==> src/rtl/bus_arb_if.sv <==
`default_nettype none
// ============================================================================
// Module      : bus_arb_if
// Description : Requester-side and memory-side signals of the bus arbiter.
// Revision    : 1.0 - initial release
// ============================================================================
interface bus_arb_if #(
    parameter int NUM_DOMAINS = 2,
    parameter int ADDR_W      = 17,
    parameter int DATA_W      = 8
);
    logic [NUM_DOMAINS-1:0]        req;
    logic [NUM_DOMAINS-1:0]        we;
    logic [NUM_DOMAINS*ADDR_W-1:0] addr;
    logic [NUM_DOMAINS*DATA_W-1:0] wdata;
    logic [NUM_DOMAINS-1:0]        pc_inhibit;
    logic [NUM_DOMAINS-1:0]        done;
    logic                          err;
    logic [DATA_W-1:0]             bus_in;
    logic                          mem_req;
    logic                          mem_we;
    logic [ADDR_W-1:0]             mem_addr;
    logic [DATA_W-1:0]             mem_wdata;
    logic                          mem_ack;
    logic [DATA_W-1:0]             mem_rdata;

    // The arbiter itself.
    modport slave (
        input  req, we, addr, wdata, mem_ack, mem_rdata,
        output pc_inhibit, done, err, bus_in, mem_req, mem_we, mem_addr, mem_wdata
    );

    // Requesting domains and memory model.
    modport master (
        output req, we, addr, wdata, mem_ack, mem_rdata,
        input  pc_inhibit, done, err, bus_in, mem_req, mem_we, mem_addr, mem_wdata
    );
endinterface
`default_nettype wire

==> src/rtl/bus_arb.sv <==
`default_nettype none
// ============================================================================
// Module      : bus_arb
// Description : Round-robin bus arbiter and req/ack memory-port sequencer.
// Revision    : 1.0 - initial release
// ============================================================================
module bus_arb #(
    parameter int NUM_DOMAINS = 2,
    parameter int ADDR_W      = 17,
    parameter int DATA_W      = 8,
    parameter int TIMEOUT     = 255
) (
    input  logic      clk,
    input  logic      reset,
    bus_arb_if.slave  bus
);
    localparam int GW = (NUM_DOMAINS > 1) ? $clog2(NUM_DOMAINS) : 1;
    localparam int CW = (TIMEOUT > 1) ? $clog2(TIMEOUT) : 1;
    localparam logic [GW-1:0] LAST_RST = GW'(NUM_DOMAINS - 1);
    localparam logic [CW-1:0] CNT_LAST = CW'(TIMEOUT - 1);

    typedef enum logic [1:0] {
        S_IDLE   = 2'd0,
        S_ACCESS = 2'd1,
        S_DONE   = 2'd2
    } state_t;

    state_t              state_q, state_d;
    logic [GW-1:0]       grant_q, grant_d;
    logic [GW-1:0]       last_q, last_d;
    logic [CW-1:0]       cnt_q, cnt_d;
    logic                err_q, err_d;
    logic                mem_req_q, mem_req_d;
    logic                mem_we_q, mem_we_d;
    logic [ADDR_W-1:0]   mem_addr_q, mem_addr_d;
    logic [DATA_W-1:0]   mem_wdata_q, mem_wdata_d;
    logic [DATA_W-1:0]   bus_in_q, bus_in_d;

    logic [GW-1:0]          win;
    logic                   win_vld;
    logic [GW-1:0]          idx;
    logic [NUM_DOMAINS-1:0] done_w;

    // First requester found scanning upward from the domain after last_grant.
    always_comb begin
        win     = '0;
        win_vld = 1'b0;
        idx     = '0;
        for (int k = 1; k <= NUM_DOMAINS; k++) begin
            idx = GW'((int'(last_q) + k) % NUM_DOMAINS);
            if (!win_vld && bus.req[idx]) begin
                win_vld = 1'b1;
                win     = idx;
            end
        end
    end

    always_comb begin
        state_d     = state_q;
        grant_d     = grant_q;
        last_d      = last_q;
        cnt_d       = cnt_q;
        err_d       = err_q;
        mem_req_d   = mem_req_q;
        mem_we_d    = mem_we_q;
        mem_addr_d  = mem_addr_q;
        mem_wdata_d = mem_wdata_q;
        bus_in_d    = bus_in_q;
        case (state_q)
            S_IDLE: begin
                mem_req_d = 1'b0;
                if (win_vld) begin
                    grant_d     = win;
                    mem_we_d    = bus.we[win];
                    mem_addr_d  = bus.addr[int'(win)*ADDR_W +: ADDR_W];
                    mem_wdata_d = bus.wdata[int'(win)*DATA_W +: DATA_W];
                    mem_req_d   = 1'b1;
                    cnt_d       = '0;
                    err_d       = 1'b0;
                    state_d     = S_ACCESS;
                end
            end
            S_ACCESS: begin
                if (bus.mem_ack) begin
                    mem_req_d = 1'b0;
                    if (!mem_we_q) bus_in_d = bus.mem_rdata;
                    state_d   = S_DONE;
                end else if (cnt_q == CNT_LAST) begin
                    // Abort: this is the TIMEOUT-th cycle without an ack.
                    mem_req_d = 1'b0;
                    bus_in_d  = '1;
                    err_d     = 1'b1;
                    state_d   = S_DONE;
                end else begin
                    cnt_d = cnt_q + 1'b1;
                end
            end
            S_DONE: begin
                last_d  = grant_q;
                cnt_d   = '0;
                state_d = S_IDLE;
            end
            default: state_d = S_IDLE;
        endcase
    end

    always_ff @(posedge clk or negedge reset) begin
        if (!reset) begin
            state_q     <= S_IDLE;
            grant_q     <= '0;
            last_q      <= LAST_RST;
            cnt_q       <= '0;
            err_q       <= 1'b0;
            mem_req_q   <= 1'b0;
            mem_we_q    <= 1'b0;
            mem_addr_q  <= '0;
            mem_wdata_q <= '0;
            bus_in_q    <= '0;
        end else begin
            state_q     <= state_d;
            grant_q     <= grant_d;
            last_q      <= last_d;
            cnt_q       <= cnt_d;
            err_q       <= err_d;
            mem_req_q   <= mem_req_d;
            mem_we_q    <= mem_we_d;
            mem_addr_q  <= mem_addr_d;
            mem_wdata_q <= mem_wdata_d;
            bus_in_q    <= bus_in_d;
        end
    end

    always_comb begin
        done_w = '0;
        if (state_q == S_DONE) done_w[grant_q] = 1'b1;
    end

    assign bus.done       = done_w;
    assign bus.err        = (state_q == S_DONE) && err_q;
    assign bus.pc_inhibit = bus.req & ~done_w;
    assign bus.bus_in     = bus_in_q;
    assign bus.mem_req    = mem_req_q;
    assign bus.mem_we     = mem_we_q;
    assign bus.mem_addr   = mem_addr_q;
    assign bus.mem_wdata  = mem_wdata_q;
endmodule
`default_nettype wire
==> src/flat_wrapper.sv <==
// flat-port wrapper written by rule: the top's interface ports become plain ports
module bus_arb_flat 
#(
    parameter int NUM_DOMAINS = 2,
    parameter int ADDR_W      = 17,
    parameter int DATA_W      = 8,
    parameter int TIMEOUT     = 255
)
  (clk, reset, bus_req, bus_we, bus_addr, bus_wdata, bus_mem_ack, bus_mem_rdata, bus_pc_inhibit, bus_done, bus_err, bus_bus_in, bus_mem_req, bus_mem_we, bus_mem_addr, bus_mem_wdata);
  bus_arb_if #(.NUM_DOMAINS(NUM_DOMAINS), .ADDR_W(ADDR_W), .DATA_W(DATA_W)) bus_i ();
  input  logic clk;
  input  logic reset;
  input wire logic [$bits(bus_i.req)-1:0] bus_req;
  input wire logic [$bits(bus_i.we)-1:0] bus_we;
  input wire logic [$bits(bus_i.addr)-1:0] bus_addr;
  input wire logic [$bits(bus_i.wdata)-1:0] bus_wdata;
  input wire logic [$bits(bus_i.mem_ack)-1:0] bus_mem_ack;
  input wire logic [$bits(bus_i.mem_rdata)-1:0] bus_mem_rdata;
  output wire logic [$bits(bus_i.pc_inhibit)-1:0] bus_pc_inhibit;
  output wire logic [$bits(bus_i.done)-1:0] bus_done;
  output wire logic [$bits(bus_i.err)-1:0] bus_err;
  output wire logic [$bits(bus_i.bus_in)-1:0] bus_bus_in;
  output wire logic [$bits(bus_i.mem_req)-1:0] bus_mem_req;
  output wire logic [$bits(bus_i.mem_we)-1:0] bus_mem_we;
  output wire logic [$bits(bus_i.mem_addr)-1:0] bus_mem_addr;
  output wire logic [$bits(bus_i.mem_wdata)-1:0] bus_mem_wdata;
  assign bus_i.req = bus_req;
  assign bus_i.we = bus_we;
  assign bus_i.addr = bus_addr;
  assign bus_i.wdata = bus_wdata;
  assign bus_i.mem_ack = bus_mem_ack;
  assign bus_i.mem_rdata = bus_mem_rdata;
  assign bus_pc_inhibit = bus_i.pc_inhibit;
  assign bus_done = bus_i.done;
  assign bus_err = bus_i.err;
  assign bus_bus_in = bus_i.bus_in;
  assign bus_mem_req = bus_i.mem_req;
  assign bus_mem_we = bus_i.mem_we;
  assign bus_mem_addr = bus_i.mem_addr;
  assign bus_mem_wdata = bus_i.mem_wdata;
  bus_arb #(.NUM_DOMAINS(NUM_DOMAINS), .ADDR_W(ADDR_W), .DATA_W(DATA_W), .TIMEOUT(TIMEOUT)) u_core (.clk(clk), .reset(reset), .bus(bus_i));
endmodule
==> config.mk <==
export PLATFORM = asap7
export DESIGN_NAME = bus_arb_flat
export DESIGN_NICKNAME = d
export VERILOG_FILES = /design/src/rtl/bus_arb_if.sv /design/src/rtl/bus_arb.sv /design/src/flat_wrapper.sv
export SDC_FILE = /design/constraint.sdc
export NUM_CORES = 1
export LEC_CHECK = 0
export BUFFER_PORTS_ARGS = -buffer_cell BUFx2_ASAP7_75t_R
export CAP_MARGIN = 20
export CORE_MARGIN = 2
export CORE_UTILIZATION = 52
export CORNER = WC
export CTS_BUF_LIST = BUFx8_ASAP7_75t_R BUFx16f_ASAP7_75t_R
export DETAILED_ROUTE_END_ITERATION = 8
export PLACE_DENSITY = 0.85
export SLEW_MARGIN = 20
export SYNTH_ARGS = -nofsm -noshare
export SYNTH_HDL_FRONTEND = slang
export SYNTH_SLANG_ARGS = --single-unit
==> constraint.sdc <==
# times in ps, capacitances in fF
create_clock -name clk -period 425 [get_ports clk]
set_clock_uncertainty 10 [all_clocks]
set_input_delay 42.5 -clock clk [delete_from_list [all_inputs] [get_ports clk]]
set_output_delay 42.5 -clock clk [all_outputs]
set_load 5 [all_outputs]
# Word-level counts from Yosys, hierarchy flattened
# Index checks and enable logic that the tools add are counted.
[totals] input_bits=65 reg_bits=48 out_inout_bits=40 latch_bits=0 ramBits=0 rom_bits=0 wordCells=78 memories=0
[op_classes] add_sub_neg=3 bitwise=2 shifts=2 multipliers=1 order_cmp=5 n_div=0 muxes=32 eq_ne=9 n_reduce_logical=14
[op_table] cell="$mux W8" n=6
[op_table] cell="$shiftx A34 B32 Y17" n=1
[op_table] cell="$pmux W8 S3" n=1
[op_table] cell="$mux W1" n=17
[op_table] cell="$shiftx A16 B5 Y8" n=1
[op_table] cell="$add A8 B1 Y8 const B" n=1
[op_table] cell="$eq A8 B8 Y1 const B" n=1
[op_table] cell="$lt A1 B2 Y1 const B" n=4
[op_table] cell="$mux W2" n=4
[op_table] cell="$reduce_and A4 Y1" n=2
[op_table] cell="$mul A1 B5 Y6 const B" n=1
[op_table] cell="$ne A2 B2 Y1 const B" n=3
[op_table] cell="$reduce_and A2 Y1" n=3
[op_table] cell="$ne A2 B1 Y1 const B" n=2
[op_table] cell="$pmux W1 S2" n=2
[op_table] cell="$pmux W2 S2" n=1
[op_table] cell="$reduce_bool A2 Y1" n=2
[op_table] cell="$logic_and A1 B1 Y1" n=3
[op_table] cell="$ne A3 B2 Y1 const B" n=1
[op_table] cell="$reduce_and A3 Y1" n=1
[op_table] cell="$reduce_bool A3 Y1" n=1
[op_table] cell="$add A1 B1 Y1 const B" n=2
[op_table] cell="$and A2 B2 Y2" n=1
[op_table] cell="$eq A2 B1 Y1 const B" n=1
[op_table] cell="other kinds (6)" n=6

# Longest topological paths before layout
# Gate-level depths: netlist (run 1).
[logic_depth] depth_word=9 ltp_mapped=6 mapped_depth_nobuf=4

# Worst setup path after synthesis (run 1)
# No wires, ideal clock.
[synth_path] path_kind="reg-to-reg" start="reg u_core.state_q[0]" end="reg u_core.cnt_q[1]" arrival_time_ps=359.4 path_buffers=1 synth_period_minus_slack_ps=404.8 setup_ps=35.4 required_ps=379.6 stages_incl_launch_ff=6 path_slack_ps=20.2 path_cell_list="DFFASRHQNx1 -> INVx1 -> AND3x1 -> BUFx2 -> AND4x2 -> AO221x2"
[synth_between] elab_chain_len=3 elab_cells_between_ends=9 cone_classes="5 x eq/ne; 1 x mux; 3 x reduce/logical"
[synth_rtl] element="start, declared" line_no="bus_arb.sv:28" rtl="state_t state_q, state_d;"
[synth_rtl] element="start signal, assigned" line_no="bus_arb.sv:120" rtl="state_q <= state_d;"
[synth_rtl] element="$eq A2 B1 Y1, or another cell as far along" line_no="bus_arb.sv:69" rtl="case (state_q)"
[synth_rtl] element="$ne A2 B2 Y1 (no source line), or another cell as far along"
[synth_rtl] element="$reduce_and A4 Y1 (no source line)"
[synth_rtl] element="end signal, assigned" line_no="bus_arb.sv:123" rtl="cnt_q <= cnt_d;"
[synth_rtl] element="end, declared" line_no="bus_arb.sv:31" rtl="logic [CW-1:0] cnt_q, cnt_d;"
# Several ways; a longest one is shown, not always the timed one.
# A chain may end at the register's enable or synchronous reset.

# Worst setup path after layout (run 1)
[layout_path] start="reg u_core.state_q[1]" end="out bus_pc_inhibit[0]"
[layout_between] elab_chain_len=4
[layout_rtl] element="$eq A2 B2 Y1" line_no="bus_arb.sv:135" rtl="if (state_q == S_DONE) done_w[grant_q] = 1'b1;"
[layout_rtl] element="$mux W2" line_no="bus_arb.sv:135"
[layout_rtl] element="$not A2 Y2" line_no="bus_arb.sv:140" rtl="assign bus.pc_inhibit = bus.req & ~done_w;"
[layout_rtl] element="$and A2 B2 Y2" line_no="bus_arb.sv:140"
[layout_rtl] element="end, declared" line_no="flat_wrapper.sv:19" rtl="output wire logic [$bits(bus_i.pc_inhibit)-1:0] bus_pc_inhibit;"
# No other way between the ends.

==> results of run 1 <==
==> stage by stage <==
stage | util (%) | instances | setup slack, ps | hold slack (ps)
floorplan | - | 336 | 20.2 | -10.3
global route | 72.1 | 527 | 4.63 | 0.239
finish | 72.1 | 527 | 15.1 | -1.36
detailed placement | 68.7 | 500 | 36.1 | 62.1
global placement | 68.7 | 500 | 41.3 | 60.2
CTS | 71.9 | 525 | 16.9 | 0.231
==> final cells by class <==
class                   count  area share, %
tie cells                  48           3.78
inverters                  59           4.65
multi-input cells         159           34.6
clock inverters             2          0.237
clock buffers               6           1.89
well taps                  64           3.36
repair buffers            141           18.7
flip-flops and latches     48           32.8
==> logic make-up (layout without fill, tap and decap cells) <==
| kind of cell | count (synthesis) | in the layout | synth area share, % |
|---|---|---|---|
| compound gates | 118 | 118 | 36.5 |
| other cells | 1 | 48 | 0.105 |
| flops | 48 | 48 | 43.6 |
| simple gates | 41 | 41 | 9.42 |
| buf+inv | 81 | 208 | 10.4 |
==> final timing paths <==
check                           cells after the start                             endpoint  slack [ps]                                start
max in group asynchronous                           3   u_core.bus.mem_addr[0]$_DFFE_PN0P_         260                                reset
worst min register to register                      1  u_core.bus.mem_wdata[5]$_DFFE_PN0P_          73  u_core.bus.mem_wdata[5]$_DFFE_PN0P_
worst max register to register                      5   u_core.bus.mem_addr[0]$_DFFE_PN0P_          30        u_core.state_q[1]$_DFFE_PN0P_
worst min-delay path                                3  u_core.bus.mem_wdata[6]$_DFFE_PN0P_          -1                         bus_wdata[6]
worst max-delay path                                4                    bus_pc_inhibit[0]          15        u_core.state_q[1]$_DFFE_PN0P_
min in group asynchronous                           2  u_core.bus.mem_addr[14]$_DFFE_PN0P_           1                                reset
==> where the power goes <==
group,switching [mW],internal (mW),leakage (nW)
Clock,0.0354,0.0389,21.6
Combinational,0.205,0.115,381
Sequential,0.0372,0.165,112
==> per-layer routing <==
metal / GRT usage, % / vias to the layer above
M1: - / 1314
M2: 17.0 / 1889
M3: 13.6 / 316
M4: 3.55 / 55
M5: 3.36 / 0
M6: 0 / 0
M7: 0 / -
==> worst max-delay path, delay by kind of cell (launching register included) <==
family	cells	cell delay [ps]
buffers and inverters	2	96
flip-flops	1	101
AND/OR/NAND/NOR	2	89
==> state kept, by name, summed over array words and instances, names as in the netlist <==
name,cells
u_core.grant_q,1
u_core.state_q,2
u_core.last_q,1
u_core.bus.mem_we,1
u_core.bus.mem_req,1
u_core.bus.mem_wdata,8
u_core.bus.mem_addr,17
u_core.bus.bus_in,8
u_core.err_q,1
u_core.cnt_q,8
==> placed cells by master, fill, tap and decap left out, drive strengths merged, types with 4 or more instances in the layout <==
cell type  Yosys  routed
BUF           22     147
INV           59      61
DFFASRHQN     48      48
TIEHI          1      48
AOI21         35      35
OA211         31      31
AOI211        26      26
AND3           9       9
NOR2           9       9
AO22           8       8
AO21           7       7
OR3            6       6
AND4           5       5
OA21           4       4
==> run metrics, run 1 <==
# DRC=0; fin crit share=96.4%; final instance area=55.5 um^2; status=complete, but fails checks; Critical Path Fanout Max=6; asr flop ratio synth=100%; fraction of layout cells with a size suffix above 1=41.5%; Core Box Area=between 70 and 80 um^2; highest routed layer=M5; first-pass GRT wire length=1660 um; DR WL M3=about 470 um; Post-synth top flop=DFFASRHQNx1; Die X=~13 um; final setup vio count=0; Site Rows=32; synthesized flop and latch total=48; vias per cell=6.78; minimum clock period=roughly 400 ps; Syn Area/Cell=0.145 um^2; Tightest Pin Transition=roughly 140 ps; I/O Pins=105; vias=3574; DRT antenna net count=0; setup TNS=0 ps; FMAX=2.44 GHz; Overflow after GRT=0; total track usage=7.58%; count of cell types in the netlist=29; Synth area leader=DFFASRHQNx1; Worst Setup Path Type=flip-flop to output port; synth cell count leaders=INVx1, DFFASRHQNx1, AOI21x1, OA211x2, AOI211x1; Critical Path AT=357 ps; Max Cap Viol=0; Avg WL per Cell=2.03 um; RSZ-0062 raised after global routing=false; Pre-antenna DRT Iters=4; diode count=0; H-tree levels=2; dominant cell by count in the synthesized netlist=INVx1; WL M4=~160 um; top cell type's share of synthesized area=43.6%; clk root buf=BUFx8; cts-stage hold buffer count=17; Cell Area, Placed=approximately 53 um^2; largest net degree at the start of global routing=39; Peak VDD IR=4.39 mV; critical-path cell list=INVx1, AND3x1, NOR2x1, BUFx2; post-cts resize count=0; Register Area=18.2 um^2; # port buffers=roughly 100; WHS=-1.36 ps; Tot Pwr=597 uW; register area share after synthesis=a little over two fifths; max incr delay on CP=~100 ps; global placement routability congestion=0.543; max-slew violations=0; critical path's slowest cell=DFFASRHQNx1; post-synthesis cell count=slightly below 300; DRT M2 WL=367 um; area occupied by multi-input gates=19.2 um^2; Final Hold Violating Endpoints=3; CTS sink count=48; ranking of synthesized cells by area=DFFASRHQNx1, AOI211x1, AOI21x1; failing checks=negative hold slack; Pwr Density=10800 mW/mm^2; Initial Utilization=between 50% and 60%; number of DRC markers in iteration 0=172; DPL Wire Length=833 um; die height=around 13 um; CP startpoint kind=flip-flop; worst min path class=primary input to flip-flop; Slew headroom=55.6%; Mapped Area=41.8 um^2; number of global-route vias before repair=3226; area growth from synthesis to layout=32.8%; clock-pin transition on the worst setup and hold timing paths=27 ps; CTS Buffer Depth=2; CTS tree=done; Critical Path End Type=output port; # fillers=415; Worst EP required=373 ps; NumNets Final=527; leakage power total=515 nW; DIE AREA=168 um^2; Ys Warns=1; CTS buffer count=5; worst skew pair latency=between 60 and 70 ps; postcts setup bufs=0; Routed WL=1070 um
Note: power is estimated with default switching activity, not from simulation.
==> run 2: changes to the inputs <==
--- a/config.mk
+++ b/config.mk
@@ -7,6 +7,7 @@
 export LEC_CHECK = 0
 export BUFFER_PORTS_ARGS = -buffer_cell BUFx2_ASAP7_75t_R
 export CAP_MARGIN = 20
+export CORE_ASPECT_RATIO = 0.5
 export CORE_MARGIN = 2
 export CORE_UTILIZATION = 52
 export CORNER = WC
==> run 2 against run 1 <==
- the run now ends clean
- combinational power is essentially flat
- clock-buffer cell count is the same
- critical path depth rose by 1
- critical path type is now flip-flop to flip-flop
==> run metrics, run 2 (synthesized netlist as in run 1, its figures left out) <==
Critical Path End Type=flip-flop; DR WL M3=528 um (+11%); post-cts resize count=0 (unchanged); Slew headroom=37.6% (-18 points); final setup vio count=0 (unchanged); DRT M2 WL=323 um (-12%); largest net degree at the start of global routing=33 (-15%); Placed Cells=481 (-3.8%); filler-free cell count of the finished design=498 (-5.5%); Worst Setup Path Type=flip-flop to flip-flop; max reg flops=17 (unchanged); NumNets Final=518 (-1.7%); # port buffers=104 (unchanged); Initial Utilization=55.9% (+1.6 points); FMAX=2.48 GHz (+1.8%); Tightest Pin Transition=200 ps (+57.8 ps); CTS tree=done; vias=3472 (-2.9%); worst skew pair latency=69 ps (about the same); highest routed layer=M5; CTS buffer count=5 (unchanged); Worst EP required=477 ps (+105 ps); global placement routability congestion=0.543 (about the same); clock-pin transition on the worst setup and hold timing paths=25 ps (-2 ps); Psw=275 uW (-1.0%); first-pass GRT wire length=1650 um (-0.12%); total track usage=7.30% (-0.27 points); # DRC=0 (unchanged); Core Box Area=74.7 um^2 (-2.9%); die height=10.3 um (-20%); Pint=318 uW (about the same); most common cell after layout, fill and taps aside=BUFx2; leakage power total=507 nW (-1.5%); DIE AREA=172 um^2 (+2.6%); diode count=0 (unchanged); sequential share of power=34.0% (about the same); most frequent cells in the layout=BUFx2, INVx1, DFFASRHQNx1, TIEHIx1, AOI21x1; Overflow after GRT=0 (unchanged); H-tree levels=2 (unchanged); CP startpoint kind=flip-flop; Combinational Power Share=54.1% (+0.5 points); Site Rows=22 (-31%); setup TNS=0 ps (unchanged); Die X=16.7 um (+29%); # fillers=363 (-13%); I/O Pins=105 (unchanged); Sw Ratio=46.3% (-0.23 points); Final Hold Violating Endpoints=0 (-3); area growth from synthesis to layout=29.9%; Cell Area, Placed=52.5 um^2 (-0.83%); max-slew violations=0 (unchanged); vias per cell=6.97 (+2.8%); Critical Path AT=455 ps (+97 ps); DPL Wire Length=829 um (-0.46%); cts-stage hold buffer count=9 (-8); Avg WL per Cell=2.10 um (+3.2%); Max Cap Viol=0 (unchanged); fin crit share=94.7% (-1.7 points); Routed WL=1040 um (-2.5%); Pre-antenna DRT Iters=4 (unchanged); Pwr Density=10900 mW/mm^2 (+1.7%); CTS Buffer Depth=2 (unchanged); Clk pwr share=11.8% (-0.7 points); clk root buf=BUFx8; Peak VDD IR=4.79 mV (+9.1%); WL M4=112 um (-31%); number of DRC markers in iteration 0=49 (-72%); final instance area=54.3 um^2 (-2.2%); minimum clock period=402 ps (-7.38 ps); DRT antenna net count=0 (unchanged); CTS sink count=48 (unchanged); RSZ-0062 raised after global routing=false; postcts setup bufs=0 (unchanged); fraction of layout cells with a size suffix above 1=40.1% (-1.4 points); worst min path class=primary input to flip-flop; number of global-route vias before repair=3271 (+1.4%); status=completed; Critical Path Fanout Max=7 (+1)
run 2: metal layers:
metal | vias to the layer above | global-route usage, %
M3 | 303 | 15.1
M4 | 87 | 2.57
M2 | 1786 | 14.3
M1 | 1296 | -
M6 | 0 | 0
M5 | 0 | 3.60
M7 | - | 0
run 2: path summary, 6_finish.rpt:
kind	from	endpoint	slack, ps	depth (start not counted)
worst max-delay path	u_core.cnt_q[6]$_DFFE_PN0P_	u_core.cnt_q[7]$_DFFE_PN0P_	23	5
worst min-delay path	bus_addr[11]	u_core.bus.mem_addr[11]$_DFFE_PN0P_	0.8	3
worst max register to register	u_core.cnt_q[6]$_DFFE_PN0P_	u_core.cnt_q[7]$_DFFE_PN0P_	23	5
worst min register to register	u_core.bus.mem_addr[14]$_DFFE_PN0P_	u_core.bus.mem_addr[14]$_DFFE_PN0P_	74	1
max in group asynchronous	reset	u_core.bus.mem_addr[1]$_DFFE_PN0P_	258	3
min in group asynchronous	reset	u_core.bus.bus_in[1]$_DFFE_PN0P_	16	2
run 2: critical path, cell delays in order, from the launching register on:
cell and delay [ps]:
DFFASRHQNx1 97, OR3x1 57, OR5x1 99, BUFx3 49
AND4x2 30, AO221x2 53
run 2: power by group through the flow:
| stage | Combinational (mW) | Clock, mW | Sequential [mW] |
|---|---|---|---|
| final | 0.321 | 0.0702 | 0.202 |
| after global routing | 0.336 | 0.0748 | 0.205 |
| after CTS | 0.324 | 0.0714 | 0.202 |
| after detailed placement | 0.321 | 0 | 0.204 |
| after global placement | 0.317 | 0 | 0.203 |
| after floorplan | 0.246 | 0 | 0.200 |
run 2: layout make-up:
class                   count  area, um^2  share of cell area, %
repair buffers            132        9.78                   18.0
well taps                  44        1.28                   2.36
clock buffers               6        1.05                   1.93
clock inverters             2      0.0875                  0.161
flip-flops and latches     48        18.2                   33.5
inverters                  59        2.58                   4.76
multi-input cells         159        19.2                   35.4
tie cells                  48        2.10                   3.87
run 2: stage by stage:
stage	utilization, %	hold WS [ps]	setup slack, ps	power, mW
after floorplan	-	-10.3	20.2	0.446
after global placement	70.2	73.2	35.1	0.519
after detailed placement	70.2	74.6	29.5	0.526
after CTS	72.6	0.356	24.4	0.597
after global routing	72.6	1.36	15.7	0.616
final	72.6	0.798	22.5	0.594
